`src/rtl/position_tracker.sv`:
```
// Centroid tracker: acquire/track/lost FSM with outlier rejection, shift-based EMA
// smoothing, and a red box marker drawn on the pixel stream with one cycle of latency.
module position_tracker #(
  parameter int INPUT_WIDTH = 11,
  parameter int COLOR_WIDTH = 10,
  parameter int FRAME_X_MAX = 640,
  parameter int FRAME_Y_MAX = 480,
  parameter int ALPHA_SHIFT = 2,
  parameter int ACQ_FRAMES  = 3,
  parameter int LOST_FRAMES = 8,
  parameter int JUMP_LIMIT  = 64,
  parameter int BOX_HALF    = 8
) (
  input  logic                   clk,
  input  logic                   aresetn,
  input  logic                   enable,
  input  logic [INPUT_WIDTH-1:0] x_position,
  input  logic [INPUT_WIDTH-1:0] y_position,
  input  logic                   valid_position,
  input  logic [INPUT_WIDTH-1:0] vga_x,
  input  logic [INPUT_WIDTH-1:0] vga_y,
  input  logic [COLOR_WIDTH-1:0] pixel_r_in,
  input  logic [COLOR_WIDTH-1:0] pixel_g_in,
  input  logic [COLOR_WIDTH-1:0] pixel_b_in,
  output logic [COLOR_WIDTH-1:0] pixel_r_out,
  output logic [COLOR_WIDTH-1:0] pixel_g_out,
  output logic [COLOR_WIDTH-1:0] pixel_b_out,
  output logic [INPUT_WIDTH-1:0] track_x,
  output logic [INPUT_WIDTH-1:0] track_y,
  output logic                   tracking,
  output logic                   track_update
);

  localparam int DW = INPUT_WIDTH + 1;
  localparam int HW = $clog2(ACQ_FRAMES + 1);
  localparam int MW = $clog2(LOST_FRAMES + 1);

  localparam logic [INPUT_WIDTH-1:0] X_MAX = INPUT_WIDTH'(FRAME_X_MAX);
  localparam logic [INPUT_WIDTH-1:0] Y_MAX = INPUT_WIDTH'(FRAME_Y_MAX);
  localparam logic [DW-1:0]          JUMP  = DW'(JUMP_LIMIT);
  localparam logic [DW-1:0]          BOX   = DW'(BOX_HALF);
  localparam logic [HW-1:0]          ACQ   = HW'(ACQ_FRAMES);
  localparam logic [MW-1:0]          LOST  = MW'(LOST_FRAMES);

  typedef enum logic [1:0] {IDLE, ACQUIRE, TRACK} state_t;

  state_t          state;
  logic [HW-1:0]   hit_cnt;
  logic [MW-1:0]   miss_cnt;

  // Magnitude of a signed (DW-bit) difference of two unsigned coordinates.
  function automatic logic [DW-1:0] abs_diff(input logic [INPUT_WIDTH-1:0] a,
                                             input logic [INPUT_WIDTH-1:0] b);
    logic [DW-1:0] d;
    d = {1'b0, a} - {1'b0, b};
    return d[DW-1] ? (~d + 1'b1) : d;
  endfunction

  // filt + floor((meas - filt) / 2^ALPHA_SHIFT); always lands between filt and meas.
  function automatic logic [INPUT_WIDTH-1:0] ema(input logic [INPUT_WIDTH-1:0] filt,
                                                 input logic [INPUT_WIDTH-1:0] meas);
    logic signed [DW-1:0] d;
    logic signed [DW-1:0] s;
    d = $signed({1'b0, meas}) - $signed({1'b0, filt});
    s = $signed({1'b0, filt}) + (d >>> ALPHA_SHIFT);
    return s[INPUT_WIDTH-1:0];
  endfunction

  logic in_range, outlier, good;
  assign in_range = (x_position < X_MAX) && (y_position < Y_MAX);
  assign outlier  = (abs_diff(x_position, track_x) > JUMP) ||
                    (abs_diff(y_position, track_y) > JUMP);
  assign good     = in_range && ((state == IDLE) || !outlier);

  // NOTE: all state below uses non-blocking assignments so every register samples
  // the pre-edge values of its neighbours, independent of statement order.
  always_ff @(posedge clk or negedge aresetn) begin
    if (!aresetn) begin
      state        <= IDLE;
      hit_cnt      <= '0;
      miss_cnt     <= '0;
      track_x      <= '0;
      track_y      <= '0;
      tracking     <= 1'b0;
      track_update <= 1'b0;
    end else if (!enable) begin
      state        <= IDLE;
      hit_cnt      <= '0;
      miss_cnt     <= '0;
      track_x      <= '0;
      track_y      <= '0;
      tracking     <= 1'b0;
      track_update <= 1'b0;
    end else begin
      track_update <= 1'b0;
      if (valid_position) begin
        unique case (state)
          IDLE: if (good) begin
            track_x      <= x_position;
            track_y      <= y_position;
            hit_cnt      <= HW'(1);
            state        <= ACQUIRE;
            track_update <= 1'b1;
          end
          ACQUIRE: if (good) begin
            track_x      <= ema(track_x, x_position);
            track_y      <= ema(track_y, y_position);
            hit_cnt      <= hit_cnt + 1'b1;
            track_update <= 1'b1;
            if (hit_cnt + 1'b1 == ACQ) begin
              state    <= TRACK;
              tracking <= 1'b1;
              miss_cnt <= '0;
            end
          end else begin
            state   <= IDLE;
            hit_cnt <= '0;
          end
          TRACK: if (good) begin
            track_x      <= ema(track_x, x_position);
            track_y      <= ema(track_y, y_position);
            miss_cnt     <= '0;
            track_update <= 1'b1;
          end else begin
            miss_cnt <= miss_cnt + 1'b1;
            if (miss_cnt + 1'b1 == LOST) begin
              state    <= IDLE;
              tracking <= 1'b0;
              hit_cnt  <= '0;
            end
          end
          default: state <= IDLE;
        endcase
      end
    end
  end

  // Signed distances make a partly off-screen box clip rather than wrap.
  logic [DW-1:0] adx, ady;
  logic          on_box, marker;
  assign adx    = abs_diff(vga_x, track_x);
  assign ady    = abs_diff(vga_y, track_y);
  assign on_box = ((adx == BOX) && (ady <= BOX)) || ((ady == BOX) && (adx <= BOX));
  assign marker = enable && tracking && on_box;

  always_ff @(posedge clk or negedge aresetn) begin
    if (!aresetn) begin
      pixel_r_out <= '0;
      pixel_g_out <= '0;
      pixel_b_out <= '0;
    end else begin
      pixel_r_out <= marker ? '1 : pixel_r_in;
      pixel_g_out <= marker ? '0 : pixel_g_in;
      pixel_b_out <= marker ? '0 : pixel_b_in;
    end
  end

endmodule

```
`config.mk`:
```
export PLATFORM = asap7
export DESIGN_NAME = position_tracker
export DESIGN_NICKNAME = d
export VERILOG_FILES = /design/src/rtl/position_tracker.sv
export SDC_FILE = /design/constraint.sdc
export NUM_CORES = 1
export LEC_CHECK = 0
export ABC_CLOCK_PERIOD_IN_PS = 1500
export BUFFER_PORTS_ARGS = -buffer_cell BUFx2_ASAP7_75t_R
export CAP_MARGIN = 20
export CORE_ASPECT_RATIO = 0.5
export CORE_MARGIN = 0.5
export CORE_UTILIZATION = 50
export CORNER = TC
export CTS_CLUSTER_SIZE = 24
export DETAILED_ROUTE_END_ITERATION = 16
export HOLD_SLACK_MARGIN = 5.0
export PLACE_DENSITY = 0.77
export SETUP_SLACK_MARGIN = 40.0
export SLEW_MARGIN = 15
export SYNTH_ARGS = -nofsm -noshare
export SYNTH_HDL_FRONTEND = slang
export SYNTH_SLANG_ARGS = --single-unit
```
`constraint.sdc`:
```
# times in ps, capacitances in fF
create_clock -name clk -period 1500 [get_ports clk]
set_input_delay 75 -clock clk [delete_from_list [all_inputs] [get_ports clk]]
set_output_delay 75 -clock clk [all_outputs]
set_load 1 [all_outputs]
```
==> out/qor.csv, run 1 <==
stage,metric,value,unit
status,outcome,"complete, no violations",
grt,wire length of the first global-routing pass,3570,um
hold_path,worst hold-check path type,in2reg,
power_and_ir_drop,Logic pwr share,0.761,
setup_path,Worst path slowest cell,OR5x2,
clock_tree,hold-fix buffer count after cts,0,
timing,final period utilization,0.484,
routing,vias per cell,7.88,
place,worst setup slack after placement,783,ps
hold_path,end point of the most critical hold path,pixel_b_out[7],
logic_synthesis,post-synthesis sequential area ratio,0.218,
clock_tree,Post-CTS Resized,0,
cells_and_area,share of final-layout standard cells stronger than drive strength 1,0.457,
routing,iteration-0 DRC count of the detailed router,209,
logic_synthesis,Syn Inst Count,831,
logic_synthesis,Netlist cell types,47,
grt,pin count of the biggest net entering global routing,63,
clock_tree,clock tree root driver cell,BUFx4,
logic_synthesis,flip-flop cell with the highest count after synthesis,DFFASRHQNx1,
floorplan,Die ar.,248,um^2
floorplan,overall die height,11.4,um
run,max_cap viols,0,
routing,sum of routed wire length over all layers,2280,um
hold_path,start point of the worst hold path,pixel_b_in[7],
routing,first drt pass iteration count,4,
routing,DRC violations left,0,
grt,number of global-route vias before repair,7504,
logic_synthesis,number of synthesized register bits,62,
power_and_ir_drop,maximum vdd ir drop,1210,uV
power_and_ir_drop,internal power component,0.000266,W
timing,worst slack on hold paths,26.1,ps
floorplan,num ports,132,
power_and_ir_drop,part of the total power dissipated in the clock network,0.073,
setup_path,worst endpoint required time,1558,ps
cells_and_area,area grow syn2layout,10.9,%
routing,Post-DRT Antenna Nets,0,
timing,final setup skew,4.94,ps
power_and_ir_drop,switching share of total power,0.457,
timing,final slew viol count,0,
clock_tree,clock slew at reported path FFs,26,ps
floorplan,core box area,213,um^2
setup_path,launching point of the worst reg2reg path,track_y[0],
timing,highest clock rate,1380,MHz
place,number of I/O port buffers,131,
timing,remaining max-slew budget at the tightest pin,0.272,
cells_and_area,area taken by multi-input logic gates,75.3,um^2
logic_synthesis,Post-Syn Area per Cell,0.130,um^2
logic_synthesis,proportion of register bits with asynchronous set or reset after synthesis,1.00,
floorplan,Chip Width,21.8,um
routing,DR vias,8411,
logic_synthesis,"Warnings, synthesis",1,
setup_path,Top delay family on crit path,simple AND/OR/NAND/NOR gates,
place,post-detail-place hpwl,1790,um
cells_and_area,number of nets in the layout,1073,
place,routability-driven placement congestion ratio,0.578,
hold_path,Hold Path Stages,2,
clock_tree,TritonCTS buffer count,9,
logic_synthesis,mapped cell area,108,um^2
setup_path,buffering stage count on the worst path with inverters included,1,
setup_path,"reg-to-reg slack, setup",774,ps
timing,Worst-Margin Slew,233,ps
setup_path,cells on worst reg2reg path,13,
grt,total congestion overflow after global routing,0,
clock_tree,post-CTS setup buffers,0,
timing,RSZ-0062 raised after global routing,no,
clock_tree,clock network latency to the later pin of the worst-skew pair,64,ps
clock_tree,CTS tree,done,
timing,Final WS setup,774,ps
setup_path,startpoint class of the critical path,flop,
grt,Total GRT Usage,0.111,
floorplan,Core Rows,38,
timing,Final TNS setup,0,ps
cells_and_area,area taken by flip-flops and latches,23.5,um^2
timing,setup violators final,0,
power_and_ir_drop,leakage power summed over all cells,84.0,nW
floorplan,initial core utilization,0.508,
routing,average routed wire per standard cell,2.13,um
cells_and_area,antenna cells,0,
power_and_ir_drop,net switching power,0.000224,W
cells_and_area,fill cell count,1112,
setup_path,critical-path maximum fanout,30,
setup_path,kind of critical path,reg2reg,
setup_path,terminus of the critical flop-to-flop path,pixel_g_out[5],
power_and_ir_drop,Cell Pwr Density,4100,mW/mm^2
clock_tree,Clock H-tree levels,3,
clock_tree,Bufs on Longest Clock Path,2,
setup_path,biggest cell delay along the critical path,124,ps
timing,"Min Clock Period, post-route",726,ps
timing,Final Hold Fails,0,
clock_tree,Sinks on Clock Net,62,
setup_path,"Critical Path, Cell by Cell",OR2x2 > FAx1 > INVx1 > MAJx2 > MAJx2 > FAx1 > AND2x2 > AO21x1 > OA21x2 > OR5x1 > OR4x1 > OR5x2 > AND2x4,
setup_path,Worst Path Arrival,784,ps
setup_path,kind of end point of the critical path,flop,
power_and_ir_drop,relative contribution of sequential cells to total power,0.166,
[sequential cells by signal (all words and copies together), names as in the netlist]
| name | flops |
|---|---|
| tracking | 1 |
| track_update | 1 |
| track_x | 11 |
| pixel_b_out | 10 |
| miss_cnt | 4 |
| track_y | 11 |
| pixel_g_out | 10 |
| hit_cnt | 2 |
| pixel_r_out | 10 |
| state | 2 |
[worst max-delay path by stage]
stage | startpoint | endpoint | slack (ps) | cells past startpoint
2_1_floorplan | track_y[1] | track_y[10] | 862 | 18
3_3_place_gp | track_y[0] | track_y[7] | 783 | 14
3_5_place_dp | track_y[0] | pixel_g_out[5] | 783 | 13
4_1_cts | track_y[0] | pixel_g_out[5] | 777 | 13
5_1_grt | track_y[0] | pixel_g_out[5] | 751 | 13
6_report | track_y[0] | pixel_g_out[5] | 774 | 13
[power by group through the flow]
stage / clock (W) / sequential (W) / combinational (W)
finish: 0.0000360 / 0.0000814 / 0.000373
global placement: 0 / 0.0000818 / 0.000365
floorplan: 0 / 0.0000593 / 0.000357
CTS: 0.0000366 / 0.0000810 / 0.000371
detailed placement: 0 / 0.0000820 / 0.000370
global route: 0.0000382 / 0.0000830 / 0.000388
[Yosys cell counts (20+ instances only)]
cell type	count	area [um^2]
INVx1	97	4.24
DFFASRHQNx1	62	23.5
AO21x1	58	5.07
XNOR2x2	56	8.98
AND2x2	42	3.67
XOR2x2	42	6.74
AND3x1	41	3.59
BUFx2	34	2.48
NAND2x1	32	2.80
OR2x2	31	2.71
MAJx2	30	3.94
NOR2x1	25	2.19
OA211x2	21	2.45
AND2x4	20	2.92
[layout make-up]
| class | instances | area share |
|---|---|---|
| multi-input cells | 619 | 0.629 |
| flip-flops and latches | 62 | 0.196 |
| clock buffers | 9 | 0.00767 |
| repair buffers | 134 | 0.0829 |
| inverters | 98 | 0.0359 |
| well taps | 76 | 0.0185 |
| clock inverters | 7 | 0.00755 |
| tie cells | 62 | 0.0226 |
[worst reg2reg max path, stage by stage (launching register included)]
cell and delay, ps:
DFFASRHQNx1 96, OR2x2 46, FAx1 32, INVx1 17, MAJx2 32, MAJx2 31, FAx1 92, AND2x2 50
AO21x1 22, OA21x2 24, OR5x1 44, OR4x1 36, OR5x2 124, AND2x4 74
[kinds of logic (layout without fill, tap and decap cells)]
group / Yosys count / in the layout / synth area share
AND/OR/NAND/NOR: 251 / 251 / 0.229
AO/OA/AOI/OAI: 231 / 231 / 0.269
buffers and inverters: 149 / 248 / 0.0847
XOR/XNOR: 98 / 98 / 0.146
flip-flops: 62 / 62 / 0.218
adder cells (fa/ha/maj): 39 / 39 / 0.0535
other: 1 / 62 / 0.000405
[placed cells by master, fill, tap and decap left out, types with 4 or more instances in the layout]
master / synthesis / final
AND3x1: 41 / 41
AO211x2: 7 / 7
AOI211x1: 7 / 7
AOI21x1: 14 / 14
OA31x2: 7 / 7
NOR2x1: 25 / 25
AO32x1: 18 / 18
OAI21x1: 16 / 16
OA211x2: 21 / 21
AO22x1: 19 / 19
TIEHIx1: 1 / 62
BUFx2: 34 / 131
AO31x2: 4 / 4
AND2x4: 20 / 20
BUFx4: 0 / 9
AND2x2: 42 / 42
XNOR2x2: 56 / 56
NAND2x2: 10 / 10
OA21x2: 15 / 15
XOR2x2: 42 / 42
DFFASRHQNx1: 62 / 62
FAx1: 9 / 9
OR4x1: 9 / 9
AND5x1: 10 / 10
AO221x1: 17 / 17
OR3x1: 12 / 12
OAI22x1: 6 / 6
OA22x2: 7 / 7
OR2x2: 31 / 31
AO21x2: 4 / 4
AO21x1: 58 / 58
NAND2x1: 32 / 32
INVx1: 97 / 97
AOI22x1: 5 / 5
MAJx2: 30 / 30
AND4x1: 10 / 10
[metal layers]
metal | wire (um) | GRT usage | up-vias
M7 | 0 | 0 | -
M6 | 0 | 0 | 0
M5 | 46 | 0.0173 | 0
M4 | 261 | 0.0236 | 78
M3 | 1110 | 0.230 | 563
M2 | 855 | 0.268 | 4624
M1 | - | - | 3146
[metrics by stage]
stage               cell area, um^2  std cells  utilization  total power [W]
finish                          120       1067        0.563         0.000491
global route                    120       1067        0.563         0.000509
CTS                             120       1067        0.563         0.000489
detailed placement              118       1051        0.554         0.000452
global placement                118       1049        0.553         0.000447
floorplan                       111        892            -         0.000417
(Power assumes the default switching activity.)
==> run 2, diff against run 1 <==
--- a/config.mk
+++ b/config.mk
@@ -5,7 +5,8 @@
 export SDC_FILE = /design/constraint.sdc
 export NUM_CORES = 1
 export LEC_CHECK = 0
-export ABC_CLOCK_PERIOD_IN_PS = 1500
+export ABC_AREA = 1
+export ABC_CLOCK_PERIOD_IN_PS = 655
 export BUFFER_PORTS_ARGS = -buffer_cell BUFx2_ASAP7_75t_R
 export CAP_MARGIN = 20
 export CORE_ASPECT_RATIO = 0.5
@@ -15,7 +16,7 @@
 export CTS_CLUSTER_SIZE = 24
 export DETAILED_ROUTE_END_ITERATION = 16
 export HOLD_SLACK_MARGIN = 5.0
-export PLACE_DENSITY = 0.77
+export PLACE_DENSITY = 0.8
 export SETUP_SLACK_MARGIN = 40.0
 export SLEW_MARGIN = 15
 export SYNTH_ARGS = -nofsm -noshare
==> constraint.sdc (replaced) <==
# times in ps, capacitances in fF
create_clock -name clk -period 655 [get_ports clk]
set_input_delay 32.75 -clock clk [delete_from_list [all_inputs] [get_ports clk]]
set_output_delay 32.75 -clock clk [all_outputs]
set_load 1 [all_outputs]
==> out/qor.csv, run 2 <==
stage,metric,value,unit
status,outcome,"complete, no violations",
place,post-detail-place hpwl,1680,um
power_and_ir_drop,Cell Pwr Density,8850,mW/mm^2
run,max_cap viols,0,
clock_tree,clock slew at reported path FFs,25,ps
setup_path,most frequent cell on the critical path,OAI21x1,
routing,average routed wire per standard cell,1.71,um
place,Placed Cells,1179,
grt,GR Util M4,0.0333,
grt,wire length of the first global-routing pass,3550,um
timing,"Min Clock Period, post-route",602,ps
logic_synthesis,number of synthesized register bits,62,
setup_path,kind of end point of the critical path,flop,
timing,final period utilization,0.919,
setup_path,"Critical Path, Cell by Cell",XOR2x2 > NAND2x2 > OAI21x1 > FAx1 > BUFx3 > XNOR2x2 > OR4x1 > NOR2x1 > NAND2x2 > OAI21x1 > XOR2x2 > INVx2 > NOR2x1 > NAND2x1 > OAI21x1 > NAND2x1 > NAND2x2 > OAI21x1 > BUFx12 > NAND2x2 > OAI21x1,
setup_path,Worst path slowest cell,DFFASRHQNx1,
floorplan,Core Rows,38,
cells_and_area,number of nets in the layout,1301,
grt,total congestion overflow after global routing,0,
routing,sum of routed wire length over all layers,2220,um
setup_path,Top delay family on crit path,simple AND/OR/NAND/NOR gates,
timing,setup violators final,0,
place,routability-driven placement congestion ratio,0.560,
logic_synthesis,cell type with the largest total area after synthesis,DFFASRHQNx1,
logic_synthesis,share of Yosys cell area claimed by the top area cell type,0.219,
power_and_ir_drop,total power,0.00114,W
clock_tree,Sinks on Clock Net,62,
logic_synthesis,flip-flop cell with the highest count after synthesis,DFFASRHQNx1,
floorplan,core box area,212,um^2
setup_path,startpoint class of the critical path,flop,
cells_and_area,"most common cell after layout, fill and taps aside",BUFx2,
logic_synthesis,Syn Inst Count,930,
setup_path,Worst Path Arrival,650,ps
setup_path,kind of critical path,reg2reg,
setup_path,cells on worst reg2reg path,21,
grt,Total GRT Usage,0.111,
setup_path,worst endpoint required time,703,ps
floorplan,Chip Width,21.7,um
clock_tree,Clock H-tree levels,3,
routing,vias per cell,6.52,
power_and_ir_drop,leakage power summed over all cells,91.5,nW
routing,first drt pass iteration count,4,
cells_and_area,share of final-layout standard cells stronger than drive strength 1,0.390,
routing,DR vias,8438,
grt,global route hottest layer,M2,
clock_tree,Bufs on Longest Clock Path,2,
hold_path,end point of the most critical hold path,track_y[2],
timing,final setup skew,4.66,ps
grt,pin count of the biggest net entering global routing,51,
cells_and_area,"leading cell types in the layout, fill and taps excluded","218 x BUFx2, 185 x INVx1, 105 x NAND2x1, 84 x OAI21x1, 77 x NOR2x1",
setup_path,CP Depth,21,
timing,worst slack on hold paths,7.19,ps
setup_path,"reg-to-reg slack, setup",53,ps
setup_path,launching point of the worst reg2reg path,track_y[2],
timing,Final WS setup,53.0,ps
timing,remaining max-slew budget at the tightest pin,0.207,
logic_synthesis,top cell types by occurrence after synthesis,"188 x INVx1, 108 x NAND2x1, 84 x OAI21x1",
cells_and_area,non-filler instance count after layout,1295,
floorplan,initial core utilization,0.506,
timing,Final TNS setup,0,ps
setup_path,biggest cell delay along the critical path,78,ps
logic_synthesis,mapped cell area,107,um^2
setup_path,buffering stage count on the worst path with inverters included,3,
logic_synthesis,most numerous cell in the Yosys netlist,INVx1,
place,number of I/O port buffers,131,
grt,routing usage on M2,0.244,
clock_tree,TritonCTS buffer count,9,
setup_path,terminus of the critical flop-to-flop path,track_x[3],
timing,final slew viol count,0,
floorplan,overall die height,11.4,um
timing,Final Hold Fails,0,
routing,Post-DRT Antenna Nets,0,
clock_tree,CTS tree,done,
power_and_ir_drop,maximum vdd ir drop,2680,uV
hold_path,worst hold-check path type,in2reg,
timing,highest clock rate,1660,MHz
logic_synthesis,proportion of register bits with asynchronous set or reset after synthesis,1.00,
setup_path,critical-path maximum fanout,8,
routing,DRC violations left,0,
logic_synthesis,Post-Syn Area per Cell,0.115,um^2
routing,iteration-0 DRC count of the detailed router,108,
floorplan,Die ar.,246,um^2
timing,Worst-Margin Slew,254,ps
timing,RSZ-0062 raised after global routing,yes,
clock_tree,clock network latency to the later pin of the worst-skew pair,67,ps
place,worst setup slack after placement,17.0,ps
cells_and_area,area grow syn2layout,20.7,%
cells_and_area,antenna cells,0,
floorplan,num ports,132,
logic_synthesis,post-synthesis sequential area ratio,0.219,
logic_synthesis,"Warnings, synthesis",1,
hold_path,Hold Path Stages,4,
hold_path,start point of the worst hold path,y_position[2],
clock_tree,clock tree root driver cell,BUFx4,
cells_and_area,biggest regs,"track_x: 11 flops, track_y: 11 flops",
logic_synthesis,"top cells by area, synth","DFFASRHQNx1 22%, XOR2x2 9.6%, OAI21x1 9.1%, NAND2x1 8.8%, INVx1 7.7%",
grt,global-route track usage on M3,0.241,
logic_synthesis,Netlist cell types,41,
grt,number of global-route vias before repair,7913,
[run 2: through the flow]
step	util	cell area, um^2
after global placement	0.564	119
after CTS	0.603	128
after detailed placement	0.564	119
final	0.611	129
after floorplan	-	110
after global routing	0.611	129
[run 2: worst max-delay path by stage]
stage / to / start / slack, ps
final: track_x[3] / track_y[2] / 53
after CTS: track_y[10] / track_y[2] / 39
after global routing: track_x[3] / track_y[1] / 31
after floorplan: track_x[9] / track_y[1] / 42
after detailed placement: track_y[0] / track_y[2] / 17
after global placement: track_y[0] / track_y[2] / 28
[run 2: cell families (layout without fill, tap and decap cells)]
kind of cell	count (synthesis)	after routing	share of synthesized area
adders and majority gates	14	14	0.0233
AOI/OAI and AO/OA	226	226	0.238
buffers and inverters	230	458	0.113
DFF	62	62	0.219
and+or+nand+nor	315	315	0.283
other	1	62	0.000408
xor gates and xnor gates	82	82	0.123
[run 2: what timing repair did]
item	in CTS	in global routing
endpoints found under the setup margin	22	28
pin swaps	0	23
setup buffers	1	10
gates resized for setup	3	13
cloned	0	2
endpoints found under the hold margin	61	4
hold buffers	83	4
[run 2: power breakdown]
group / switching, W / total (W) / internal, W
sequential: 0.0000348 / 0.000152 / 0.000117
clock: 0.0000512 / 0.0000821 / 0.0000309
combinational: 0.000507 / 0.000911 / 0.000403
total: 0.000593 / 0.00114 / 0.000551
[run 2: routing by layer]
layer  vias up  wire (um)  share of wire
M4          97        216          0.097
M2        4500        805           0.36
M5           2         51          0.023
M6           0          0              0
M7           -          0              0
M3         479       1140           0.51
M1        3360          -              -
[run 2: cell type report]
type	count	area [um^2]
clock inverter	7	1.09
timing repair buffer	240	18.1
sequential	62	23.5
clock buffer	9	0.919
multi-input combinational	637	71.7
fill	1034	82.3
tie	62	2.71
tap	76	2.22
inverter	202	9.16
[run 2: worst reg2reg max path, stage delays in order, from the launching register on]
cell	delay [ps]
DFFASRHQNx1	78
XOR2x2	42
NAND2x2	18
OAI21x1	17
FAx1	36
BUFx3	29
XNOR2x2	36
OR4x1	42
NOR2x1	22
NAND2x2	16
OAI21x1	21
XOR2x2	33
INVx2	9
NOR2x1	10
NAND2x1	14
OAI21x1	16
NAND2x1	24
NAND2x2	15
OAI21x1	37
BUFx12	43
NAND2x2	16
OAI21x1	10
==> run 3, diff against run 2 <==
--- a/config.mk
+++ b/config.mk
@@ -5,7 +5,6 @@
 export SDC_FILE = /design/constraint.sdc
 export NUM_CORES = 1
 export LEC_CHECK = 0
-export ABC_AREA = 1
 export ABC_CLOCK_PERIOD_IN_PS = 655
 export BUFFER_PORTS_ARGS = -buffer_cell BUFx2_ASAP7_75t_R
 export CAP_MARGIN = 20
@@ -18,7 +17,6 @@
 export HOLD_SLACK_MARGIN = 5.0
 export PLACE_DENSITY = 0.8
 export SETUP_SLACK_MARGIN = 40.0
-export SLEW_MARGIN = 15
 export SYNTH_ARGS = -nofsm -noshare
 export SYNTH_HDL_FRONTEND = slang
 export SYNTH_SLANG_ARGS = --single-unit
==> out/qor.csv, run 3 (same netlist as run 1, synthesis figures left out) <==
stage,metric,value,unit
setup_path,critical-path maximum fanout,3,
cells_and_area,non-filler instance count after layout,1150,
grt,Total GRT Usage,0.119,
routing,wire length on M4,257,um
clock_tree,Bufs on Longest Clock Path,2,
place,number of I/O port buffers,131,
timing,final period utilization,0.930,
power_and_ir_drop,maximum vdd ir drop,3080,uV
floorplan,Core Rows,38,
place,Placed Cells,1064,
floorplan,num ports,132,
hold_path,worst hold-check path type,in2async,
timing,RSZ-0062 raised after global routing,yes,
setup_path,worst endpoint required time,701,ps
timing,setup violators final,0,
routing,routed length on M3,1200,um
cells_and_area,"most common cell after layout, fill and taps aside",BUFx2,
clock_tree,Sinks on Clock Net,62,
routing,average routed wire per standard cell,2.09,um
routing,iteration-0 DRC count of the detailed router,208,
timing,highest clock rate,1640,MHz
cells_and_area,utilization after layout,0.593,
cells_and_area,antenna cells,0,
floorplan,core box area,213,um^2
cells_and_area,area grow syn2layout,16.9,%
routing,Post-DRT Antenna Nets,0,
power_and_ir_drop,switching share of total power,0.445,
timing,"Min Clock Period, post-route",609,ps
timing,remaining max-slew budget at the tightest pin,0.335,
clock_tree,clock slew at reported path FFs,23,ps
cells_and_area,number of nets in the layout,1156,
place,post-detail-place hpwl,1830,um
timing,Worst-Margin Slew,213,ps
grt,number of global-route vias before repair,7934,
power_and_ir_drop,net switching power,0.000516,W
status,outcome,"complete, no violations",
clock_tree,TritonCTS buffer count,9,
grt,total congestion overflow after global routing,0,
cells_and_area,"Design Area, Final",126,um^2
routing,vias per cell,7.59,
place,routability-driven placement congestion ratio,0.583,
power_and_ir_drop,Cell Pwr Density,9180,mW/mm^2
setup_path,kind of critical path,reg2reg,
timing,Final Hold Fails,0,
timing,Final TNS setup,0,ps
floorplan,overall die height,11.4,um
cells_and_area,fill cell count,1054,
timing,final setup skew,4.47,ps
power_and_ir_drop,relative contribution of sequential cells to total power,0.148,
cells_and_area,biggest regs,"track_x: 11 flops, track_y: 11 flops",
clock_tree,clock tree root driver cell,BUFx4,
routing,DR vias,8732,
clock_tree,CTS tree,done,
floorplan,Chip Width,21.8,um
routing,sum of routed wire length over all layers,2400,um
place,Post-Place Cell Area,119,um^2
power_and_ir_drop,part of the total power dissipated in the clock network,0.076,
cells_and_area,"leading cell types in the layout, fill and taps excluded","191 x BUFx2, 97 x INVx1, 62 x DFFASRHQNx1, 62 x TIEHIx1, 58 x AO21x1",
routing,first drt pass iteration count,4,
timing,final slew viol count,0,
cells_and_area,share of final-layout standard cells stronger than drive strength 1,0.500,
setup_path,Worst Path Arrival,655,ps
clock_tree,Clock H-tree levels,3,
grt,wire length of the first global-routing pass,3810,um
power_and_ir_drop,internal power component,0.000643,W
run,max_cap viols,0,
floorplan,initial core utilization,0.508,
setup_path,cells on worst reg2reg path,18,
setup_path,kind of end point of the critical path,flop,
power_and_ir_drop,leakage power summed over all cells,92.0,nW
floorplan,Die ar.,248,um^2
routing,wire length the detailed router placed on M2,890,um
setup_path,startpoint class of the critical path,flop,
grt,pin count of the biggest net entering global routing,63,
power_and_ir_drop,Logic pwr share,0.776,
clock_tree,clock network latency to the later pin of the worst-skew pair,64,ps
routing,DRC violations left,0,
-- run 3: area by class of cell --
class                      instances  area (um^2)  area share
multi-input combinational        619         75.3       0.597
sequential                        62         23.5       0.186
timing repair buffer             217         16.4       0.130
inverter                          98         4.30      0.0341
tie                               62         2.71      0.0215
tap                               76         2.22      0.0176
clock buffer                      11         1.33      0.0105
clock inverter                     5        0.481     0.00381
-- run 3: routing by layer --
| layer | GRT usage | share of wire | vias to the layer above |
|---|---|---|---|
| M1 | - | - | 3311 |
| M2 | 0.284 | 0.37 | 4767 |
| M3 | 0.249 | 0.50 | 562 |
| M4 | 0.0241 | 0.11 | 90 |
| M5 | 0.0207 | 0.022 | 2 |
| M6 | 0 | 0.0012 | 0 |
| M7 | 0 | 0 | - |
-- run 3: worst paths after layout --
check	end	start	slack [ps]
worst max register to register	track_y[10]	track_y[0]	46
min in group clk	state[0]	valid_position	14
worst min register to register	miss_cnt[2]	miss_cnt[2]	76
max in group asynchronous	pixel_r_out[7]	aresetn	587
worst min-delay path	track_x[9]	aresetn	8
worst max-delay path	track_y[10]	track_y[0]	46
-- run 3: worst max-delay path, stage by stage, from the launching register on --
cell and delay (ps):
DFFASRHQNx1 69, OA31x2 31, OR3x1 33, AND2x2 25
FAx1 71, INVx1 25, FAx1 21, INVx1 19
FAx1 28, INVx1 22, FAx1 31, AO21x1 30
AO22x2 27, AO222x2 46, AO21x1 23, AO32x1 31
AOI211x1 15, AO21x1 20, AO22x1 22
-- run 3: metrics by stage --
stage                     worst slack [ps]  hold slack (ps)  power, W
after floorplan                       29.4             11.6  0.000955
after global placement                46.1             56.2   0.00104
after detailed placement              36.8             56.5   0.00105
after CTS                             39.6             10.9   0.00115
after global routing                  27.2             6.96   0.00120
final                                 45.7             8.27   0.00116
-- run 3: timing repair --
action | 4_1_cts | 5_1_grt
hold buffers | 60 | 0
gates resized for setup | 0 | 2
endpoints found under the hold margin | 30 | 0
pin swaps | 14 | 4
setup buffers | 5 | 5
endpoints found under the setup margin | 2 | 40
-- run 3: power by group through the flow --
stage	Combinational, W	Sequential, W	Clock [W]
final	0.000899	0.000172	0.0000880
after CTS	0.000885	0.000172	0.0000892
after global placement	0.000861	0.000174	0
after floorplan	0.000819	0.000136	0
after global routing	0.000934	0.000174	0.0000930
after detailed placement	0.000870	0.000175	0
